`src/rtl/apb_slv_pkg.sv`:
```
// Purpose: shared types, constants and address decode for the APB register-file completer.
// Latency: combinational helpers only.
// Backpressure: not applicable.
package apb_slv_pkg;

  localparam int APB_ADDR_W = 32;
  localparam int APB_DATA_W = 32;
  localparam int REG_ID_IDX = 0;
  localparam int SPAN_W     = APB_ADDR_W + 1;

  typedef enum logic [1:0] {
    IDLE = 2'd0,
    WAIT = 2'd1,
    RESP = 2'd2
  } apb_slv_state_e;

  // err flags any access the bank must refuse; idx is the full word index of the offset
  typedef struct packed {
    logic                  err;
    logic [APB_ADDR_W-3:0] idx;
  } apb_slv_dec_t;

  // offset is already (addr - base) modulo the bus width, so addresses below the base
  // wrap to huge offsets and land out of range
  function automatic apb_slv_dec_t apb_slv_decode(
    input logic [APB_ADDR_W-1:0] offset,
    input logic [1:0]            byte_lsb,
    input int unsigned           num_regs,
    input logic                  write
  );
    apb_slv_dec_t      d;
    logic [SPAN_W-1:0] span;
    span  = SPAN_W'(num_regs) << 2;
    d.idx = offset[APB_ADDR_W-1:2];
    d.err = (byte_lsb != 2'b00) ||
            ({1'b0, offset} >= span) ||
            (write && (d.idx == (APB_ADDR_W-2)'(REG_ID_IDX)));
    return d;
  endfunction

endpackage

```
`src/rtl/apb_slv_regbank.sv`:
```
// Purpose: word register array with a constant ID register at index 0.
// Latency: write lands on the commit edge; read mux is combinational.
// Backpressure: none, the owning FSM decides when to write.
module apb_slv_regbank
  import apb_slv_pkg::*;
#(
  parameter int                DATA_W   = APB_DATA_W,
  parameter int                NUM_REGS = 16,
  parameter logic [DATA_W-1:0] ID_VALUE = '0
) (
  input  logic                        pclk,
  input  logic                        preset,
  input  logic                        wr_en,
  input  logic [$clog2(NUM_REGS)-1:0] wr_idx,
  input  logic [DATA_W-1:0]           wr_dat,
  input  logic [$clog2(NUM_REGS)-1:0] rd_idx,
  output logic [DATA_W-1:0]           rd_dat
);

  localparam int IW = $clog2(NUM_REGS);

  logic [DATA_W-1:0] regs [NUM_REGS];

  // Clear on reset; the ID slot is never written so its storage stays zero
  always_ff @(posedge pclk) begin
    if (preset) begin
      for (int i = 0; i < NUM_REGS; i++) begin
        regs[i] <= '0;
      end
    end else if (wr_en && (wr_idx != IW'(REG_ID_IDX))) begin
      regs[wr_idx] <= wr_dat;
    end
  end

  assign rd_dat = (rd_idx == IW'(REG_ID_IDX)) ? ID_VALUE : regs[rd_idx];

endmodule

```
`src/rtl/apb_slave_regfile.sv`:
```
// Purpose: APB4 completer over a NUM_REGS word register bank; optional wait states via APB_SLV_WAIT_STATES_EN.
// Latency: pready in the first access cycle, or after WAIT_CYCLES low access cycles when waits are compiled in.
// Backpressure: pready low during wait states; psel dropped mid-transfer aborts without commit.
module apb_slave_regfile
  import apb_slv_pkg::*;
#(
  parameter int                ADDR_W      = APB_ADDR_W,
  parameter int                DATA_W      = APB_DATA_W,
  parameter int                NUM_REGS    = 16,
  parameter logic [ADDR_W-1:0] BASE_ADDR   = 32'h0000_0000,
  parameter logic [DATA_W-1:0] ID_VALUE    = 32'hA9B0_0001,
  parameter int                WAIT_CYCLES = 2
) (
  input  logic              pclk,
  input  logic              preset,
  input  logic [ADDR_W-1:0] paddr,
  input  logic              psel,
  input  logic              penable,
  input  logic              pwrite,
  input  logic [DATA_W-1:0] pwdata,
  output logic [DATA_W-1:0] prdata,
  output logic              pready,
  output logic              pslverr
);

  localparam int IW = $clog2(NUM_REGS);

  apb_slv_state_e state, state_n;

  // Setup-phase capture: decoded index and error stand in for the raw address
  logic              lat_write;
  logic              lat_err;
  logic [IW-1:0]     lat_idx;
  logic [DATA_W-1:0] lat_wdata;

  logic              pready_q, pready_n;
  logic              pslverr_q, pslverr_n;
  logic [DATA_W-1:0] prdata_q, prdata_n;

  logic              cap;
  logic              commit;
  logic [IW-1:0]     rd_idx;
  logic [DATA_W-1:0] rd_dat;

`ifdef APB_SLV_WAIT_STATES_EN
  localparam int CW = (WAIT_CYCLES > 1) ? $clog2(WAIT_CYCLES + 1) : 1;
  logic [CW-1:0] cnt, cnt_n;
`else
  localparam int unused_wait_cycles = WAIT_CYCLES;
`endif

  // Decode straight off the bus; only consumed while IDLE sees a setup phase
  logic [ADDR_W-1:0]     offset;
  logic [APB_ADDR_W-1:0] offset_ext;
  apb_slv_dec_t          dec;
  logic [IW-1:0]         dec_idx;
  logic                  unused_idx_hi;

  assign offset        = paddr - BASE_ADDR;
  assign offset_ext    = APB_ADDR_W'(offset);
  assign dec           = apb_slv_decode(offset_ext, paddr[1:0], NUM_REGS, pwrite);
  assign dec_idx       = dec.idx[IW-1:0];
  assign unused_idx_hi = ^dec.idx[APB_ADDR_W-3:IW];

  apb_slv_regbank #(
    .DATA_W   (DATA_W),
    .NUM_REGS (NUM_REGS),
    .ID_VALUE (ID_VALUE)
  ) u_regbank (
    .pclk   (pclk),
    .preset (preset),
    .wr_en  (commit),
    .wr_idx (lat_idx),
    .wr_dat (lat_wdata),
    .rd_idx (rd_idx),
    .rd_dat (rd_dat)
  );

  // Next state, next registered response, capture and commit strobes
  always_comb begin
    state_n   = state;
    pready_n  = 1'b0;
    pslverr_n = 1'b0;
    prdata_n  = '0;
    cap       = 1'b0;
    commit    = 1'b0;
    rd_idx    = lat_idx;
`ifdef APB_SLV_WAIT_STATES_EN
    cnt_n     = cnt;
`endif
    case (state)
      IDLE: begin
        rd_idx = dec_idx;
        if (psel && !penable) begin
          cap       = 1'b1;
          state_n   = RESP;
          pready_n  = 1'b1;
          pslverr_n = dec.err;
          prdata_n  = (pwrite || dec.err) ? '0 : rd_dat;
`ifdef APB_SLV_WAIT_STATES_EN
          if (WAIT_CYCLES > 0) begin
            state_n   = WAIT;
            pready_n  = 1'b0;
            pslverr_n = 1'b0;
            prdata_n  = '0;
            cnt_n     = CW'(WAIT_CYCLES);
          end
`endif
        end
      end
`ifdef APB_SLV_WAIT_STATES_EN
      WAIT: begin
        if (!psel) begin
          state_n = IDLE;
          cnt_n   = '0;
        end else if (penable) begin
          if (cnt == CW'(1)) begin
            state_n   = RESP;
            pready_n  = 1'b1;
            pslverr_n = lat_err;
            prdata_n  = (lat_write || lat_err) ? '0 : rd_dat;
            cnt_n     = '0;
          end else begin
            cnt_n = cnt - CW'(1);
          end
        end
      end
`endif
      RESP: begin
        if (psel && penable) begin
          commit  = lat_write && !lat_err;
          state_n = IDLE;
        end else if (!psel) begin
          state_n = IDLE;
        end else begin
          // requester stalled the access phase: keep presenting the response
          pready_n  = pready_q;
          pslverr_n = pslverr_q;
          prdata_n  = prdata_q;
        end
      end
      default: state_n = IDLE;
    endcase
  end

  // State, capture and response registers; reset aborts any transfer in flight
  always_ff @(posedge pclk) begin
    if (preset) begin
      state     <= IDLE;
      pready_q  <= 1'b0;
      pslverr_q <= 1'b0;
      prdata_q  <= '0;
      lat_write <= 1'b0;
      lat_err   <= 1'b0;
      lat_idx   <= '0;
      lat_wdata <= '0;
`ifdef APB_SLV_WAIT_STATES_EN
      cnt       <= '0;
`endif
    end else begin
      state     <= state_n;
      pready_q  <= pready_n;
      pslverr_q <= pslverr_n;
      prdata_q  <= prdata_n;
`ifdef APB_SLV_WAIT_STATES_EN
      cnt       <= cnt_n;
`endif
      if (cap) begin
        lat_write <= pwrite;
        lat_err   <= dec.err;
        lat_idx   <= dec_idx;
        lat_wdata <= pwdata;
      end
    end
  end

  assign pready  = pready_q;
  assign pslverr = pslverr_q;
  assign prdata  = prdata_q;

endmodule

```
`config.mk`:
```
export PLATFORM = asap7
export DESIGN_NAME = apb_slave_regfile
export DESIGN_NICKNAME = d
export VERILOG_FILES = /design/src/rtl/apb_slv_pkg.sv /design/src/rtl/apb_slv_regbank.sv /design/src/rtl/apb_slave_regfile.sv
export SDC_FILE = /design/constraint.sdc
export NUM_CORES = 1
export LEC_CHECK = 0
export BUFFER_PORTS_ARGS = -buffer_cell BUFx4_ASAP7_75t_R
export CAP_MARGIN = 20
export CORE_MARGIN = 2.5
export CORE_UTILIZATION = 55
export CORNER = BC
export CTS_CLUSTER_DIAMETER = 5
export DETAILED_ROUTE_END_ITERATION = 16
export PLACE_DENSITY_LB_ADDON = 0.25
export SETUP_SLACK_MARGIN = 5.0
export SLEW_MARGIN = 20
export SYNTH_ARGS = -nofsm -noshare
export SYNTH_HDL_FRONTEND = slang
export SYNTH_HIERARCHICAL = 1
export SYNTH_MINIMUM_KEEP_SIZE = 0
export SYNTH_SLANG_ARGS = --single-unit
```
`constraint.sdc`:
```
# times in ps, capacitances in fF
create_clock -name pclk -period 290 [get_ports pclk]
set_clock_uncertainty 15 [all_clocks]
set_input_delay 14.5 -clock pclk [delete_from_list [all_inputs] [get_ports pclk]]
set_output_delay 14.5 -clock pclk [all_outputs]
set_load 2 [all_outputs]
```
`asap7_excerpts/config.mk`:
```
# Excerpt of asap7/config.mk
# The design's config.mk overrides what is set with ?=.
export DONT_USE_CELLS          = *x1p*_ASAP7* *xp*_ASAP7*
export DONT_USE_CELLS          += SDF* ICG*
export PLACE_DENSITY ?= 0.60
export MIN_ROUTING_LAYER       ?= M2
export MIN_CLK_ROUTING_LAYER   ?= M4
export MAX_ROUTING_LAYER       ?= M7
```
`asap7_excerpts/tech.lef`:
```
# Excerpt of asap7/lef/asap7_tech_1x_201209.lef
LAYER M1
  TYPE ROUTING ;
  DIRECTION VERTICAL ;
  PITCH 0.036 ;
  WIDTH 0.018 ;
END M1
LAYER M2
  TYPE ROUTING ;
  DIRECTION HORIZONTAL ;
  WIDTH 0.018 ;
  PITCH 0.045 0.036 ;
END M2
LAYER M3
  TYPE ROUTING ;
  DIRECTION VERTICAL ;
  PITCH 0.036 ;
  WIDTH 0.018 ;
END M3
LAYER M4
  TYPE ROUTING ;
  DIRECTION HORIZONTAL ;
  PITCH 0.048 ;
  WIDTH 0.024 ;
END M4
LAYER M5
  TYPE ROUTING ;
  DIRECTION VERTICAL ;
  PITCH 0.048 ;
  WIDTH 0.024 ;
END M5
LAYER M6
  TYPE ROUTING ;
  DIRECTION HORIZONTAL ;
  PITCH 0.064 ;
  WIDTH 0.032 ;
END M6
LAYER M7
  TYPE ROUTING ;
  DIRECTION VERTICAL ;
  PITCH 0.064 ;
  WIDTH 0.032 ;
  TYPE ROUTING ;
  DIRECTION VERTICAL ;
END M7
# Excerpt of asap7/lef/asap7sc7p5t_28_R_1x_220121a.lef
SITE asap7sc7p5t
  CLASS CORE ;
  SIZE 0.054 BY 0.270 ;
END asap7sc7p5t
```
`asap7_excerpts/setRC.tcl`:
```
# Excerpt of asap7/setRC.tcl
# Resistance in kohm and capacitance in fF, per um of wire. Final timing uses extracted values instead.
set_layer_rc -layer M2 -resistance 4.62311E-02 -capacitance 1.84542E-01
set_layer_rc -layer M3 -resistance 3.63251E-02 -capacitance 1.53955E-01
set_layer_rc -layer M4 -resistance 2.03083E-02 -capacitance 1.89434E-01
set_layer_rc -layer M5 -resistance 1.93005E-02 -capacitance 1.71593E-01
set_layer_rc -layer M6 -resistance 1.18619E-02 -capacitance 1.76146E-01
set_layer_rc -layer M7 -resistance 1.25311E-02 -capacitance 1.47030E-01
set_wire_rc -signal -resistance 3.23151E-02 -capacitance 1.73323E-01
set_wire_rc -clock -resistance 5.13971E-02 -capacitance 1.44549E-01
```
`asap7_excerpts/cells.lib`:
```
/* An excerpt, not the whole library; the values are those that the flow read. It holds, for a
   selection of cell families, the type with the most total area after synthesis of the first run.
   It also covers part of the worst setup path after synthesis of the first run. Delay tables are
   given for some arcs of that path, cut to the rows and columns near its slews and loads. All files
   have the units and conditions of the first. Other cells, attributes and tables are omitted. */
/* asap7/lib/NLDM/asap7sc7p5t_AO_RVT_FF_nldm_211120.lib.gz */
library (asap7sc7p5t_AO_RVT_FF_nldm_211120) {
  delay_model : table_lookup;
  capacitive_load_unit (1,ff);
  leakage_power_unit : "1pW";
  time_unit : "1ps";
  voltage_unit : "1V";
  input_threshold_pct_fall : 50;
  input_threshold_pct_rise : 50;
  nom_temperature : 0;
  nom_voltage : 0.77;
  output_threshold_pct_fall : 50;
  output_threshold_pct_rise : 50;
  slew_lower_threshold_pct_fall : 10;
  slew_lower_threshold_pct_rise : 10;
  slew_upper_threshold_pct_fall : 90;
  slew_upper_threshold_pct_rise : 90;
  operating_conditions (PVT_0P77V_0C) {
    process : 1;
    temperature : 0;
    voltage : 0.77;
  }
  lu_table_template (delay_template_7x7_x1) {
    variable_1 : input_net_transition;
    variable_2 : total_output_net_capacitance;
  }
  cell (AO21x1_ASAP7_75t_R) {
    area : 0.08748;
    leakage_power () {
      value : 82.0151;
    }
    pin (Y) {
      direction : output;
      function : "(A1 * A2) + (B)";
    }
    pin (A1) {
      direction : input;
      capacitance : 0.620008;
    }
    pin (A2) {
      direction : input;
      capacitance : 0.634173;
    }
    pin (B) {
      direction : input;
      capacitance : 0.634463;
    }
  }
  cell (AO21x2_ASAP7_75t_R) {
    area : 0.10206;
    pin (Y) {
      direction : output;
      function : "(A1 * A2) + (B)";
      timing () {
        related_pin : "A2";
        timing_sense : positive_unate;
        timing_type : combinational;
        cell_rise (delay_template_7x7_x1) {
          index_1 ("10, 20");
          index_2 ("1.44, 2.88, 5.76");
          values ( \
            "16.5757, 19.0694, 23.4483", \
            "19.1779, 21.6981, 26.057" \
          );
        }
      }
    }
    pin (A1) {
      direction : input;
      capacitance : 0.619635;
    }
    pin (A2) {
      direction : input;
      capacitance : 0.635558;
    }
    pin (B) {
      direction : input;
      capacitance : 0.635811;
    }
  }
}
/* asap7/lib/NLDM/asap7sc7p5t_INVBUF_RVT_FF_nldm_220122.lib.gz */
library (asap7sc7p5t_INVBUF_RVT_FF_nldm_211120) {
  lu_table_template (delay_template_7x7_x1) {
    variable_1 : input_net_transition;
    variable_2 : total_output_net_capacitance;
  }
  cell (BUFx6f_ASAP7_75t_R) {
    area : 0.1458;
    pin (Y) {
      direction : output;
      function : "A";
      timing () {
        related_pin : "A";
        timing_sense : positive_unate;
        timing_type : combinational;
        cell_rise (delay_template_7x7_x1) {
          index_1 ("5, 10");
          index_2 ("2.88, 5.76, 11.52, 23.04");
          values ( \
            "11.1796, 12.8783, 15.8158, 21.211", \
            "12.7552, 14.4453, 17.3573, 22.7503" \
          );
        }
      }
    }
    pin (A) {
      direction : input;
      capacitance : 1.33316;
    }
  }
  cell (INVx4_ASAP7_75t_R) {
    area : 0.08748;
    pin (Y) {
      direction : output;
      function : "!A";
      timing () {
        related_pin : "A";
        timing_sense : negative_unate;
        timing_type : combinational;
        cell_fall (delay_template_7x7_x1) {
          index_1 ("20, 40");
          index_2 ("5.76, 11.52");
          values ( \
            "9.94438, 14.2799", \
            "12.7233, 18.5092" \
          );
        }
      }
    }
    pin (A) {
      direction : input;
      capacitance : 2.5933;
    }
  }
}
/* asap7/lib/NLDM/asap7sc7p5t_OA_RVT_FF_nldm_211120.lib.gz */
library (asap7sc7p5t_OA_RVT_FF_nldm_211120) {
  cell (OA21x2_ASAP7_75t_R) {
    area : 0.10206;
    leakage_power () {
      value : 118.393;
    }
    pin (Y) {
      direction : output;
      function : "(A1 * B) + (A2 * B)";
    }
    pin (A1) {
      direction : input;
      capacitance : 0.618357;
    }
    pin (A2) {
      direction : input;
      capacitance : 0.64849;
    }
    pin (B) {
      direction : input;
      capacitance : 0.636321;
    }
  }
}
/* asap7/lib/NLDM/asap7sc7p5t_SIMPLE_RVT_FF_nldm_211120.lib.gz */
library (asap7sc7p5t_SIMPLE_RVT_FF_nldm_250407) {
  lu_table_template (delay_template_7x7) {
    variable_1 : input_net_transition;
    variable_2 : total_output_net_capacitance;
  }
  cell (NAND2x1_ASAP7_75t_R) {
    area : 0.08748;
    pin (Y) {
      direction : output;
      function : "(!A) + (!B)";
      timing () {
        related_pin : "A";
        timing_sense : negative_unate;
        timing_type : combinational;
        cell_rise (delay_template_7x7) {
          index_1 ("10, 20, 40, 80");
          index_2 ("0.72, 1.44");
          values ( \
            "9.39398, 11.4082", \
            "12.2943, 14.6909", \
            "16.4925, 19.5726", \
            "22.6271, 26.6672" \
          );
        }
      }
    }
    pin (A) {
      direction : input;
      capacitance : 1.07898;
    }
    pin (B) {
      direction : input;
      capacitance : 1.08055;
    }
  }
  cell (NOR2x1_ASAP7_75t_R) {
    area : 0.08748;
    cell_leakage_power : 45.8729;
    leakage_power () {
      value : 45.8729;
    }
    pin (Y) {
      direction : output;
      function : "(!A * !B)";
    }
    pin (A) {
      direction : input;
      capacitance : 1.08944;
    }
    pin (B) {
      direction : input;
      capacitance : 1.10419;
    }
  }
}
/* asap7/lib/NLDM/asap7sc7p5t_SEQ_RVT_FF_nldm_220123.lib */
library (asap7sc7p5t_SEQ_RVT_FF_nldm_220123) {
  cell (DFFHQNx1_ASAP7_75t_R) {
    area : 0.2916;
    leakage_power () {
      value : 150.698;
    }
    pin (QN) {
      direction : output;
      function : "IQN";
    }
    pin (CLK) {
      direction : input;
      capacitance : 0.52201;
    }
    pin (D) {
      direction : input;
      capacitance : 0.62135;
    }
    ff (IQN,IQNN) {
      clocked_on : "CLK";
      next_state : "!D";
    }
  }
}
```
=== Cells and area after synthesis of the first run, for the excerpt's cell types ===
{| class="wikitable"
|+ Cells by type
! cell type !! count !! area (um2)
|-
| DFFHQNx1 || 553 || 161.255
|-
| OA21x2 || 310 || 31.639
|-
| AO21x1 || 256 || 22.395
|-
| NOR2x1 || 226 || 19.770
|-
| NAND2x1 || 187 || 16.359
|-
| AO21x2 || 32 || 3.266
|-
| BUFx6f || 22 || 3.208
|-
| INVx4 || 1 || 0.087
|-
| types not in the excerpt (26) || 1,541 || 144.838
|-
| all cells || 3,128 || 402.816
|}

=== Cell delays on the worst setup path before layout of the first run ===
No wires, ideal clock.

* Path kind: reg-to-reg
* Launch clock arrival: 0.0 ps

{| class="wikitable"
|+ Arc by arc
! cell type !! pins !! edge in and out !! slew at the input (ps) !! fanout !! load (fF) !! arc delay (ps) !! arrival at the output (ps)
|-
| DFFHQNx1 || CLK to QN || rise to rise || 0.0 || 1 || 0.58 || 31.5 || 31.5
|-
| BUFx2 || A to Y || rise to rise || 11.7 || 7 || 6.98 || 22.9 || 54.4
|-
| INVx4 || A to Y || rise to fall || 23.6 || 10 || 7.87 || 12.1 || 66.5
|-
| NAND2x1 || A to Y || fall to rise || 15.2 || 1 || 0.64 || 10.6 || 77.1
|-
| OA21x2 || B to Y || rise to rise || 11.4 || 1 || 1.33 || 17.2 || 94.4
|-
| BUFx6f || A to Y || rise to rise || 8.5 || 9 || 7.20 || 14.7 || 109.1
|-
| BUFx4f || A to Y || rise to rise || 10.6 || 10 || 10.31 || 19.6 || 128.6
|-
| NOR2x1 || B to Y || rise to fall || 18.5 || 8 || 8.01 || 27.3 || 155.9
|-
| BUFx3 || A to Y || fall to fall || 44.3 || 10 || 10.45 || 30.8 || 186.7
|-
| NAND2x1 || A to Y || fall to rise || 21.2 || 1 || 0.48 || 11.7 || 198.4
|-
| AO33x2 || A2 to Y || rise to rise || 11.8 || 1 || 0.66 || 22.4 || 220.8
|-
| AND4x1 || A to Y || rise to rise || 9.2 || 1 || 0.64 || 19.7 || 240.5
|-
| AO21x2 || A2 to Y || rise to rise || 10.0 || 1 || 0.62 || 15.2 || 255.7
|}

* Arrival: 255.7 ps
* Data required time: 260.0 ps
* Slack: 4.3 ps

==> results of run 1 <==
[logic make-up after synthesis]
kind of cell | Yosys count | synth area share
and+or+nand+nor | 834 | 0.184
DFF | 553 | 0.400
AOI/OAI and AO/OA | 1175 | 0.322
buffers and inverters | 566 | 0.0933
[stage by stage]
step / total power [uW] / hold WS [ps] / area (um^2) / util / setup TNS [ps]
3_5_place_dp: 3720 / 26.9 / 408 / 0.566 / 0
6_report: 8220 / 5.75 / 460 / 0.637 / -77.5
4_1_cts: 8180 / 0.480 / 457 / 0.634 / 0
3_3_place_gp: 3720 / 26.0 / 408 / 0.566 / 0
5_1_grt: 8340 / 4.29 / 460 / 0.637 / -9.44
2_1_floorplan: 3600 / -5.24 / 403 / - / 0
[report_power, final]
group          internal, uW  switching [uW]
sequential             2910            17.2
combinational           347             467
clock                  2900            1570
[worst max-delay path: cells and delay by family, from the launching register on]
family                 cells  cell delay (ps)
AO/OA/AOI/OAI              5               91
AND/OR/NAND/NOR            3               59
flip-flops                 1               48
buffers and inverters      3               47
[routing by layer]
| layer | vias to the layer above | wire (um) |
|---|---|---|
| M4 | 258 | 1600 |
| M5 | 0 | 267 |
| M7 | - | 0 |
| M2 | 17011 | 3810 |
| M6 | 0 | 0 |
| M3 | 2477 | 5340 |
| M1 | 11195 | - |
[path summary, 6_finish.rpt]
path                                        startpoint                 endpoint
worst max-delay path             state[1]$_SDFFE_PP0P_  prdata[26]$_SDFFE_PP0P_
worst min-delay path                            pwrite   lat_write$_SDFFE_PP0P_
worst max register to register   state[1]$_SDFFE_PP0P_  prdata[26]$_SDFFE_PP0P_
worst min register to register  lat_write$_SDFFE_PP0P_   lat_write$_SDFFE_PP0P_
[cells in the mapped netlist (18+ instances only)]
master,n,area share
OA21x2,310,0.079
NAND2x1,187,0.041
DFFHQNx1,553,0.40
OAI22x1,64,0.023
OA211x2,156,0.045
AO21x2,32,0.0081
BUFx2,253,0.046
NOR2x1,226,0.049
OR2x2,35,0.0076
AO221x1,24,0.0087
AOI21x1,18,0.0052
BUFx6f,22,0.0080
BUFx4f,19,0.0055
OR3x1,57,0.012
BUFx3,40,0.0087
OAI21x1,257,0.074
AND3x1,193,0.042
AO21x1,256,0.056
INVx1,229,0.025
AND2x2,78,0.017
AND4x1,37,0.0094
[cell type report]
cell class                      instances  area [um^2]  area share
Timing Repair Buffer                  444         42.2      0.0917
Inverter                              232         10.3      0.0223
Clock inverter                         35         5.86      0.0127
Sequential cell                       553          161       0.351
Clock buffer                          101         28.7      0.0625
Multi-Input combinational cell       2009          204       0.444
Tap cell                              248         7.23      0.0157
Timing Repair inverter                  1       0.0583    0.000127
[state kept, by name, indices dropped and copies added (netlist names)]
signal and flops:
pready 1, prdata 32, state 1, lat_idx 4
lat_err 1, lat_write 1, pslverr 1, lat_wdata 32
u_regbank/regs 480
[what timing repair did]
action | in CTS | in global routing
gates resized for setup | 2 | 26
setup endpoints to repair | 2 | 29
hold endpoints to repair | 107 | 0
cloned | 0 | 6
pin swaps | 0 | 8
setup buffers | 0 | 7
hold buffers | 199 | 0
==> impl_metrics.py, run 1 <==
metrics = {
    "synth": {
        "yosysSeqAreaShare": 0.400,
        "ys.flop_type": "DFFHQNx1",
        "synth-async-reset-ratio": 0,
        "syn_nets": 3197,
        "synth_area_um2": 403,
        "synth-seq-cells": 553,
        "ys_warn_count": 33,
        "synth_area_per_cell_um2": 0.129,
        "synthCells": 3128,
        "synth_cell_type_count": 34,
    },
    "detailed_routing": {
        "drc": 0,
        "vias": 30941,
        "wl_per_cell_um": 3.04,
        "drt-pass1-iter-count": 4,
        "vias_per_cell": 8.54,
        "ant_nets": 0,
        "routed_wl_um": 11000,
        "drtIter0Drc": 791,
    },
    "global_route": {
        "gr-usage-m4": 0.0412,
        "grt_pass1_vias": 27382,
        "grt_max_degree": 68,
        "grt_use_m2": 0.281,
        "grt_busiest_layer": "M2",
        "overflow": 0,
        "grt_pass1_wl_um": 16100,
        "grtUsagem3": 0.249,
        "grt_use_total": 0.122,
    },
    "clocking": {
        "htreeDepth": 3,
        "insertion_delay_ps": 79,
        "cts.sinks": 553,
        "root_buffer": "BUFx8",
        "numCtsBuffers": 74,
        "clk_pin_slew_ps": 10,
        "clockBufferDepth": 3,
        "cts_tree": "built",
    },
    "placed_design": {
        "pre_cts_ws_ps": 3.80,
        "io_buffers": 102,
        "gp_congestion": 0.581,
        "hpwl_um": 6500,
        "placed_cells": 3275,
    },
    "floorplan": {
        "io-pin-count": 103,
        "die_w_um": 32.1,
        "dieArea_mm2": 0.00103,
        "fp.dieH_um": 32.1,
        "num_rows": 99,
        "coreArea_um2": 722,
        "initial_utilization": 0.558,
    },
    "outcome": {
        "violations": "setup timing",
        "outcome": "finished with violations",
    },
    "timing": {
        "worst_slack_ps": -9.18,
        "clock.fmax_mhz": 3340,
        "finalCriticalPeriod_ps": 299,
        "worstMarginPinSlew_ps": 224,
        "slew_violations": 0,
        "maxSlewHeadroom": 0.299,
        "timing.final.crit_share": 1.03,
        "setup-violations-final": 18,
        "final_hold_viol_count": 0,
        "rsz0062_at_grt": "true",
    },
    "setup_path": {
        "ff2ff_path_depth": 11,
        "critPathMaxFanout": 41,
        "ff2ff_setup_slack_ps": -9,
        "startpoint_type": "register",
        "critPathArrivalTime_ps": 348,
        "cp.required_ps": 338,
        "path_cells": "INVx4, NAND2x1, OA21x2, BUFx6f, BUFx12f, AND2x2, AO21x1, AOI221x1, AO32x1, AND4x1, AO21x2",
        "slowest_stage": "DFFHQNx2",
        "setup.worst_path.end_class": "register",
        "slowest_delay_ps": 48,
        "path_class": "register to register",
    },
    "layout": {
        "fillers": 3436,
        "final_common_cell": "DFFHQNx1",
        "drive_above_1_share": 0.367,
        "layout_common_cells": "DFFHQNx1, OA21x2, OAI21x1",
        "final_cell_count_no_fill": 3623,
        "syn_to_final_growth_pct": 14.2,
        "fin_nets": 3384,
        "diodes": 0,
    },
    "pwr": {
        "p_leak_uw": 0.320,
        "ir_drop_uv": 7670,
        "p_per_area_mw_per_mm2": 17900,
    },
    "min_path": {
        "whs_path_depth": 6,
        "hold_class": "input pin to register",
    },
    "flow_run": {
        "max_cap_viol_count": 0,
    },
}
Note: power is estimated with default switching activity, not from simulation.
==> run 2, diff against run 1 <==
--- a/config.mk
+++ b/config.mk
@@ -12,7 +12,7 @@
 export CORNER = BC
 export CTS_CLUSTER_DIAMETER = 5
 export DETAILED_ROUTE_END_ITERATION = 16
-export PLACE_DENSITY_LB_ADDON = 0.25
+export PLACE_DENSITY = 0.84
 export SETUP_SLACK_MARGIN = 5.0
 export SLEW_MARGIN = 20
 export SYNTH_ARGS = -nofsm -noshare
==> run 2 against run 1 <==
- via count rose by 0.70%
- the run still ends with setup timing unresolved
- utilization barely moved
- highest routed layer is now M7
- sequential share of layout area barely moved
==> impl_metrics.py, run 2 (synthesis results as in run 1) <==
metrics = {
    "timing": {
        "maxSlewHeadroom": 0.443,
        "setup-violations-final": 1,
        "rsz0062_at_grt": "true",
        "slew_violations": 0,
        "timing.final.crit_share": 1.01,
        "final_hold_viol_count": 0,
        "worst_slack_ps": -2.78,
        "worstMarginPinSlew_ps": 178,
        "finalCriticalPeriod_ps": 293,
        "clock.fmax_mhz": 3420,
    },
    "pwr": {
        "clkPwrFrac": 0.530,
        "seqPwrFrac": 0.366,
        "p_sw_uw": 1980,
        "p_leak_uw": 0.321,
        "pwr-share-comb": 0.104,
        "internal_power_uw": 6010,
        "p_per_area_mw_per_mm2": 17400,
        "swShare": 0.248,
        "ir_drop_uv": 7520,
    },
    "clocking": {
        "insertion_delay_ps": 76,
        "cts.sinks": 553,
        "cts_tree": "built",
        "clk_pin_slew_ps": 10,
        "root_buffer": "BUFx8",
        "clockBufferDepth": 3,
        "htreeDepth": 3,
        "numCtsBuffers": 66,
    },
    "floorplan": {
        "num_rows": 99,
        "io-pin-count": 103,
        "die_w_um": 32.1,
        "initial_utilization": 0.558,
        "coreArea_um2": 722,
        "dieArea_mm2": 0.00103,
        "fp.dieH_um": 32.1,
    },
    "placed_design": {
        "io_buffers": 102,
        "gp_congestion": 0.610,
        "placed_cells": 3297,
        "postPlaceCellArea_um2": 411,
        "hpwl_um": 6570,
    },
    "setup_path": {
        "critPathArrivalTime_ps": 345,
        "critPathMaxFanout": 20,
        "cpLargestDelayFamily": "compound AO/OA/AOI/OAI gates",
        "endpoint": "prdata[17]$_SDFFE_PP0P_",
        "cp.required_ps": 342,
        "r2r_start": "state[1]$_SDFFE_PP0P_",
        "setup.worst_path.end_class": "register",
        "cp.buffers_inverters": 3,
        "ff2ff_setup_slack_ps": -3,
        "critPathLaunch": "state[1]$_SDFFE_PP0P_",
        "ff2ff_path_depth": 11,
        "slowest_delay_ps": 49,
        "slowest_stage": "DFFHQNx2",
        "startpoint_type": "register",
        "path_cells": "INVx4, NAND2x1, OA21x2, BUFx6f, BUFx12f, NAND2x1, OA211x2, OR3x1, AO33x2, AND4x1, AO21x2",
        "cpMostUsedCell": "NAND2x1",
        "path_depth": 11,
        "path_class": "register to register",
        "r2r-end": "prdata[17]$_SDFFE_PP0P_",
    },
    "layout": {
        "final_common_cell": "DFFHQNx1",
        "fin_nets": 3393,
        "syn_to_final_growth_pct": 14.2,
        "stdcell_area_um2": 460,
        "drive_above_1_share": 0.366,
        "fin_util": 0.638,
        "largest_reg_flops": 480,
        "fillers": 3092,
        "diodes": 0,
        "layout_common_cells": "DFFHQNx1, OA21x2, OAI21x1",
        "max_flop_register": "u_regbank/regs",
        "final_cell_count_no_fill": 3623,
    },
    "outcome": {
        "outcome": "finished with violations",
        "violations": "setup timing",
    },
    "detailed_routing": {
        "wl_per_cell_um": 3.03,
        "drc": 0,
        "drt-pass1-iter-count": 6,
        "ant_nets": 0,
        "routed_wl_um": 11000,
        "vias_per_cell": 8.60,
        "drtIter0Drc": 987,
        "vias": 31157,
    },
    "global_route": {
        "grt_use_total": 0.121,
        "grt_pass1_vias": 28477,
        "overflow": 0,
        "grt_max_degree": 67,
        "grt_pass1_wl_um": 16100,
    },
    "flow_run": {
        "max_cap_viol_count": 0,
    },
    "min_path": {
        "hold_class": "input pin to register",
    },
}
==> run 2: changes by cell type in the layout (fill, tap and decap cells not counted), moves of 4 or more <==
cell | before | now
BUFx3 | 71 | 90
BUFx4f | 14 | 4
BUFx6f | 54 | 62
INVx3 | 9 | 2
BUFx2 | 205 | 199
CKINVDCx8 | 0 | 4
==> run 2: worst min path at each step <==
stage / cells after the start / to / startpoint / slack (ps)
3_5_place_dp: 1 / lat_write$_SDFFE_PP0P_ / lat_write$_SDFFE_PP0P_ / 27
5_1_grt: 6 / lat_idx[0]$_SDFFE_PP0P_ / paddr[2] / 3
6_report: 6 / lat_idx[0]$_SDFFE_PP0P_ / paddr[2] / 7
4_1_cts: 6 / lat_idx[0]$_SDFFE_PP0P_ / paddr[2] / 0.5
2_1_floorplan: 1 / lat_write$_SDFFE_PP0P_ / preset / -5
3_3_place_gp: 1 / lat_write$_SDFFE_PP0P_ / lat_write$_SDFFE_PP0P_ / 26
==> run 2: power by group through the flow <==
stage	clock network [uW]	logic [uW]	registers, uW
final	4240	830	2930
after global routing	4320	847	2920
after CTS	4220	786	2930
after detailed placement	0	725	3000
after global placement	0	719	3000
after floorplan	0	602	3000
==> run 2: layout make-up <==
type | instances | area [um^2] | area share
clock buffers | 94 | 27.4 | 0.0594
clock inverters | 25 | 4.87 | 0.0106
inverters | 232 | 10.3 | 0.0223
multi-input cells | 2009 | 204 | 0.444
flip-flops and latches | 553 | 161 | 0.350
well taps | 248 | 7.23 | 0.0157
repair buffers | 461 | 44.9 | 0.0976
repair inverters | 1 | 0.0583 | 0.000127
==> run 2: timing repair <==
item	4_1_cts	5_1_grt
pin swaps	0	7
gates cloned	0	6
hold endpoints to repair	99	0
hold buffers	191	0
setup buffers	0	8
gates resized for setup	1	17
endpoints found under the setup margin	3	25
==> run 2: worst reg2reg max path, stage by stage (launching register included) <==
cell	delay [ps]
DFFHQNx2	49
INVx4	11
NAND2x1	10
OA21x2	35
BUFx6f	25
BUFx12f	21
NAND2x1	16
OA211x2	28
OR3x1	21
AO33x2	28
AND4x1	12
AO21x2	17
==> run 2: metal layers <==
layer	routed length, um	vias to the layer above	global-route usage
M2	3420	16649	0.267
M6	28	7	0.00169
M3	5380	2931	0.253
M7	19	-	0.00183
M5	356	21	0.0285
M1	-	11204	-
M4	1750	345	0.0374
==> run 2: per-stage QoR <==
| stage | setup WS [ps] | setup TNS (ps) | total power, uW | hold slack, ps |
|---|---|---|---|---|
| 3_5_place_dp | 2.07 | 0 | 3730 | 26.7 |
| 5_1_grt | -1.05 | -1.05 | 8090 | 2.70 |
| 2_1_floorplan | 9.76 | 0 | 3600 | -5.24 |
| 4_1_cts | 3.94 | 0 | 7930 | 0.519 |
| 6_report | -2.78 | -2.78 | 7990 | 7.30 |
| 3_3_place_gp | 7.06 | 0 | 3720 | 25.9 |
==> run 3, diff against run 2 <==
--- a/config.mk
+++ b/config.mk
@@ -5,9 +5,10 @@
 export SDC_FILE = /design/constraint.sdc
 export NUM_CORES = 1
 export LEC_CHECK = 0
+export ABC_CLOCK_PERIOD_IN_PS = 290
 export BUFFER_PORTS_ARGS = -buffer_cell BUFx4_ASAP7_75t_R
 export CAP_MARGIN = 20
-export CORE_MARGIN = 2.5
+export CORE_MARGIN = 1
 export CORE_UTILIZATION = 55
 export CORNER = BC
 export CTS_CLUSTER_DIAMETER = 5
==> run 3 against run 2 <==
- the flow finishes with violations (slew limit, setup timing)
- via count down 0.24%
- setup slack worse by 1.2 ps
- sequential power about the same
- largest power group unchanged
- critical path type unchanged
- utilization fell by 0.50 points
- wire length down 4.3%
- sequential share of layout area rose by 0.28 points
- total power decreased by 5.5%
- global-route usage increased by 2.5 points
- maximum frequency is 0.39% lower
==> impl_metrics.py, run 3 (synthesis results as in run 1) <==
metrics = {
    "setup_path": {
        "path_class": "register to register",
        "slowest_stage": "DFFHQNx2",
        "startpoint_type": "register",
        "critPathArrivalTime_ps": 351,
        "setup.worst_path.end_class": "register",
        "cp.required_ps": 347,
        "slowest_delay_ps": 50,
        "critPathMaxFanout": 39,
        "path_cells": "INVx4, NAND2x1, OA21x2, BUFx24, OA211x2, OR3x1, AO222x2, AND4x1, AO21x2",
    },
    "clocking": {
        "insertion_delay_ps": 85,
        "numCtsBuffers": 59,
        "clockBufferDepth": 3,
        "cts_tree": "built",
        "htreeDepth": 2,
        "root_buffer": "BUFx8",
        "clk_pin_slew_ps": 12,
        "cts.sinks": 553,
    },
    "outcome": {
        "violations": "slew limit, setup timing",
        "outcome": "finished with violations",
    },
    "pwr": {
        "ir_drop_uv": 9720,
        "p_leak_uw": 0.315,
        "p_per_area_mw_per_mm2": 16500,
    },
    "detailed_routing": {
        "drtIter0Drc": 903,
        "wl_per_cell_um": 2.89,
        "wl_m4_um": 1700,
        "vias_per_cell": 8.56,
        "drt-pass1-iter-count": 4,
        "dr_wl_m3_um": 5190,
        "ant_nets": 0,
        "vias": 31082,
        "wl_m2_um": 3300,
        "drc": 0,
        "dr.max_layer_used": "M7",
        "routed_wl_um": 10500,
    },
    "flow_run": {
        "max_cap_viol_count": 0,
    },
    "timing": {
        "rsz0062_at_grt": "false",
        "setup-violations-final": 2,
        "worstMarginPinSlew_ps": 423,
        "finalCriticalPeriod_ps": 294,
        "final_hold_viol_count": 0,
        "timing.final.crit_share": 1.01,
        "fin_setup_tns_ps": -4.07,
        "maxSlewHeadroom": -0.321,
        "slew_violations": 52,
        "clock.fmax_mhz": 3400,
        "worst_slack_ps": -3.94,
    },
    "placed_design": {
        "postPlaceCellArea_um2": 409,
        "gp_congestion": 0.604,
        "hpwl_um": 6190,
        "io_buffers": 102,
    },
    "floorplan": {
        "initial_utilization": 0.558,
        "num_rows": 99,
        "io-pin-count": 103,
        "fp.dieH_um": 29.1,
        "die_w_um": 29.1,
        "coreArea_um2": 722,
        "dieArea_um2": 845,
    },
    "layout": {
        "final_common_cell": "DFFHQNx1",
        "largest_reg_flops": 480,
        "syn_to_final_growth_pct": 13.4,
        "diodes": 0,
        "stdcell_area_um2": 457,
        "max_flop_register": "u_regbank/regs",
        "fin_nets": 3401,
        "layout_common_cells": "DFFHQNx1, OA21x2, OAI21x1",
        "fillers": 3179,
        "drive_above_1_share": 0.367,
    },
    "global_route": {
        "overflow": 0,
        "grt_pass1_vias": 28260,
        "grt_use_total": 0.146,
        "grt_max_degree": 94,
        "grt_pass1_wl_um": 15700,
    },
    "min_path": {
        "hold_class": "input pin to register",
    },
}
[run 3: timing repair]
item                       CTS  global route
hold buffers               232             0
setup endpoints to repair    0            13
gates resized for setup      0             4
setup buffers                0             4
hold endpoints to repair   137             0
[run 3: area by class of cell]
type	instances	area, um^2	area share
clock inverters	34	7.20	0.0158
multi-input cells	2009	204	0.447
well taps	248	7.23	0.0158
repair buffers	476	44.2	0.0967
repair inverters	1	0.0583	0.000128
clock buffers	76	22.2	0.0486
flip-flops and latches	553	161	0.353
inverters	232	10.3	0.0225
[run 3: layer usage]
metal | vias up | GRT usage
M1 | 11218 | -
M2 | 16669 | 0.330
M3 | 2903 | 0.306
M4 | 282 | 0.0468
M5 | 6 | 0.0283
M6 | 4 | 0
M7 | - | 0
[run 3: power by group]
| group | internal (uW) | switching [uW] |
|---|---|---|
| clock network | 2310 | 1510 |
| logic | 353 | 464 |
| registers | 2900 | 16.9 |
[run 3: worst paths after layout]
| check | startpoint | to | slack [ps] | cells past startpoint |
|---|---|---|---|---|
| max | state[1]$_SDFFE_PP0P_ | prdata[29]$_SDFFE_PP0P_ | -4 | 9 |
| min | pwdata[29] | lat_wdata[29]$_SDFFE_PP0P_ | 3 | 7 |
| max reg2reg | state[1]$_SDFFE_PP0P_ | prdata[29]$_SDFFE_PP0P_ | -4 | 9 |
| min reg2reg | u_regbank/regs[11][12]$_SDFFCE_PN0P_ | u_regbank/regs[11][12]$_SDFFCE_PN0P_ | 31 | 2 |
[run 3: critical path, delay by kind of cell, from the launching register on]
family	cells	cell delay, ps
AOI/OAI and AO/OA	4	116
DFF	1	50
and+or+nand+nor	3	41
buffers and inverters	2	37
[run 3: metrics by stage]
step	cells	setup slack (ps)	util	power [uW]	hold slack [ps]
after floorplan	3128	9.76	-	3600	-5.24
after global placement	3281	16.4	0.567	3720	25.9
after detailed placement	3281	11.4	0.567	3720	25.9
after CTS	3623	7.91	0.631	7510	0.131
after global routing	3629	4.56	0.633	7660	0.973
final	3629	-3.94	0.633	7550	3.26
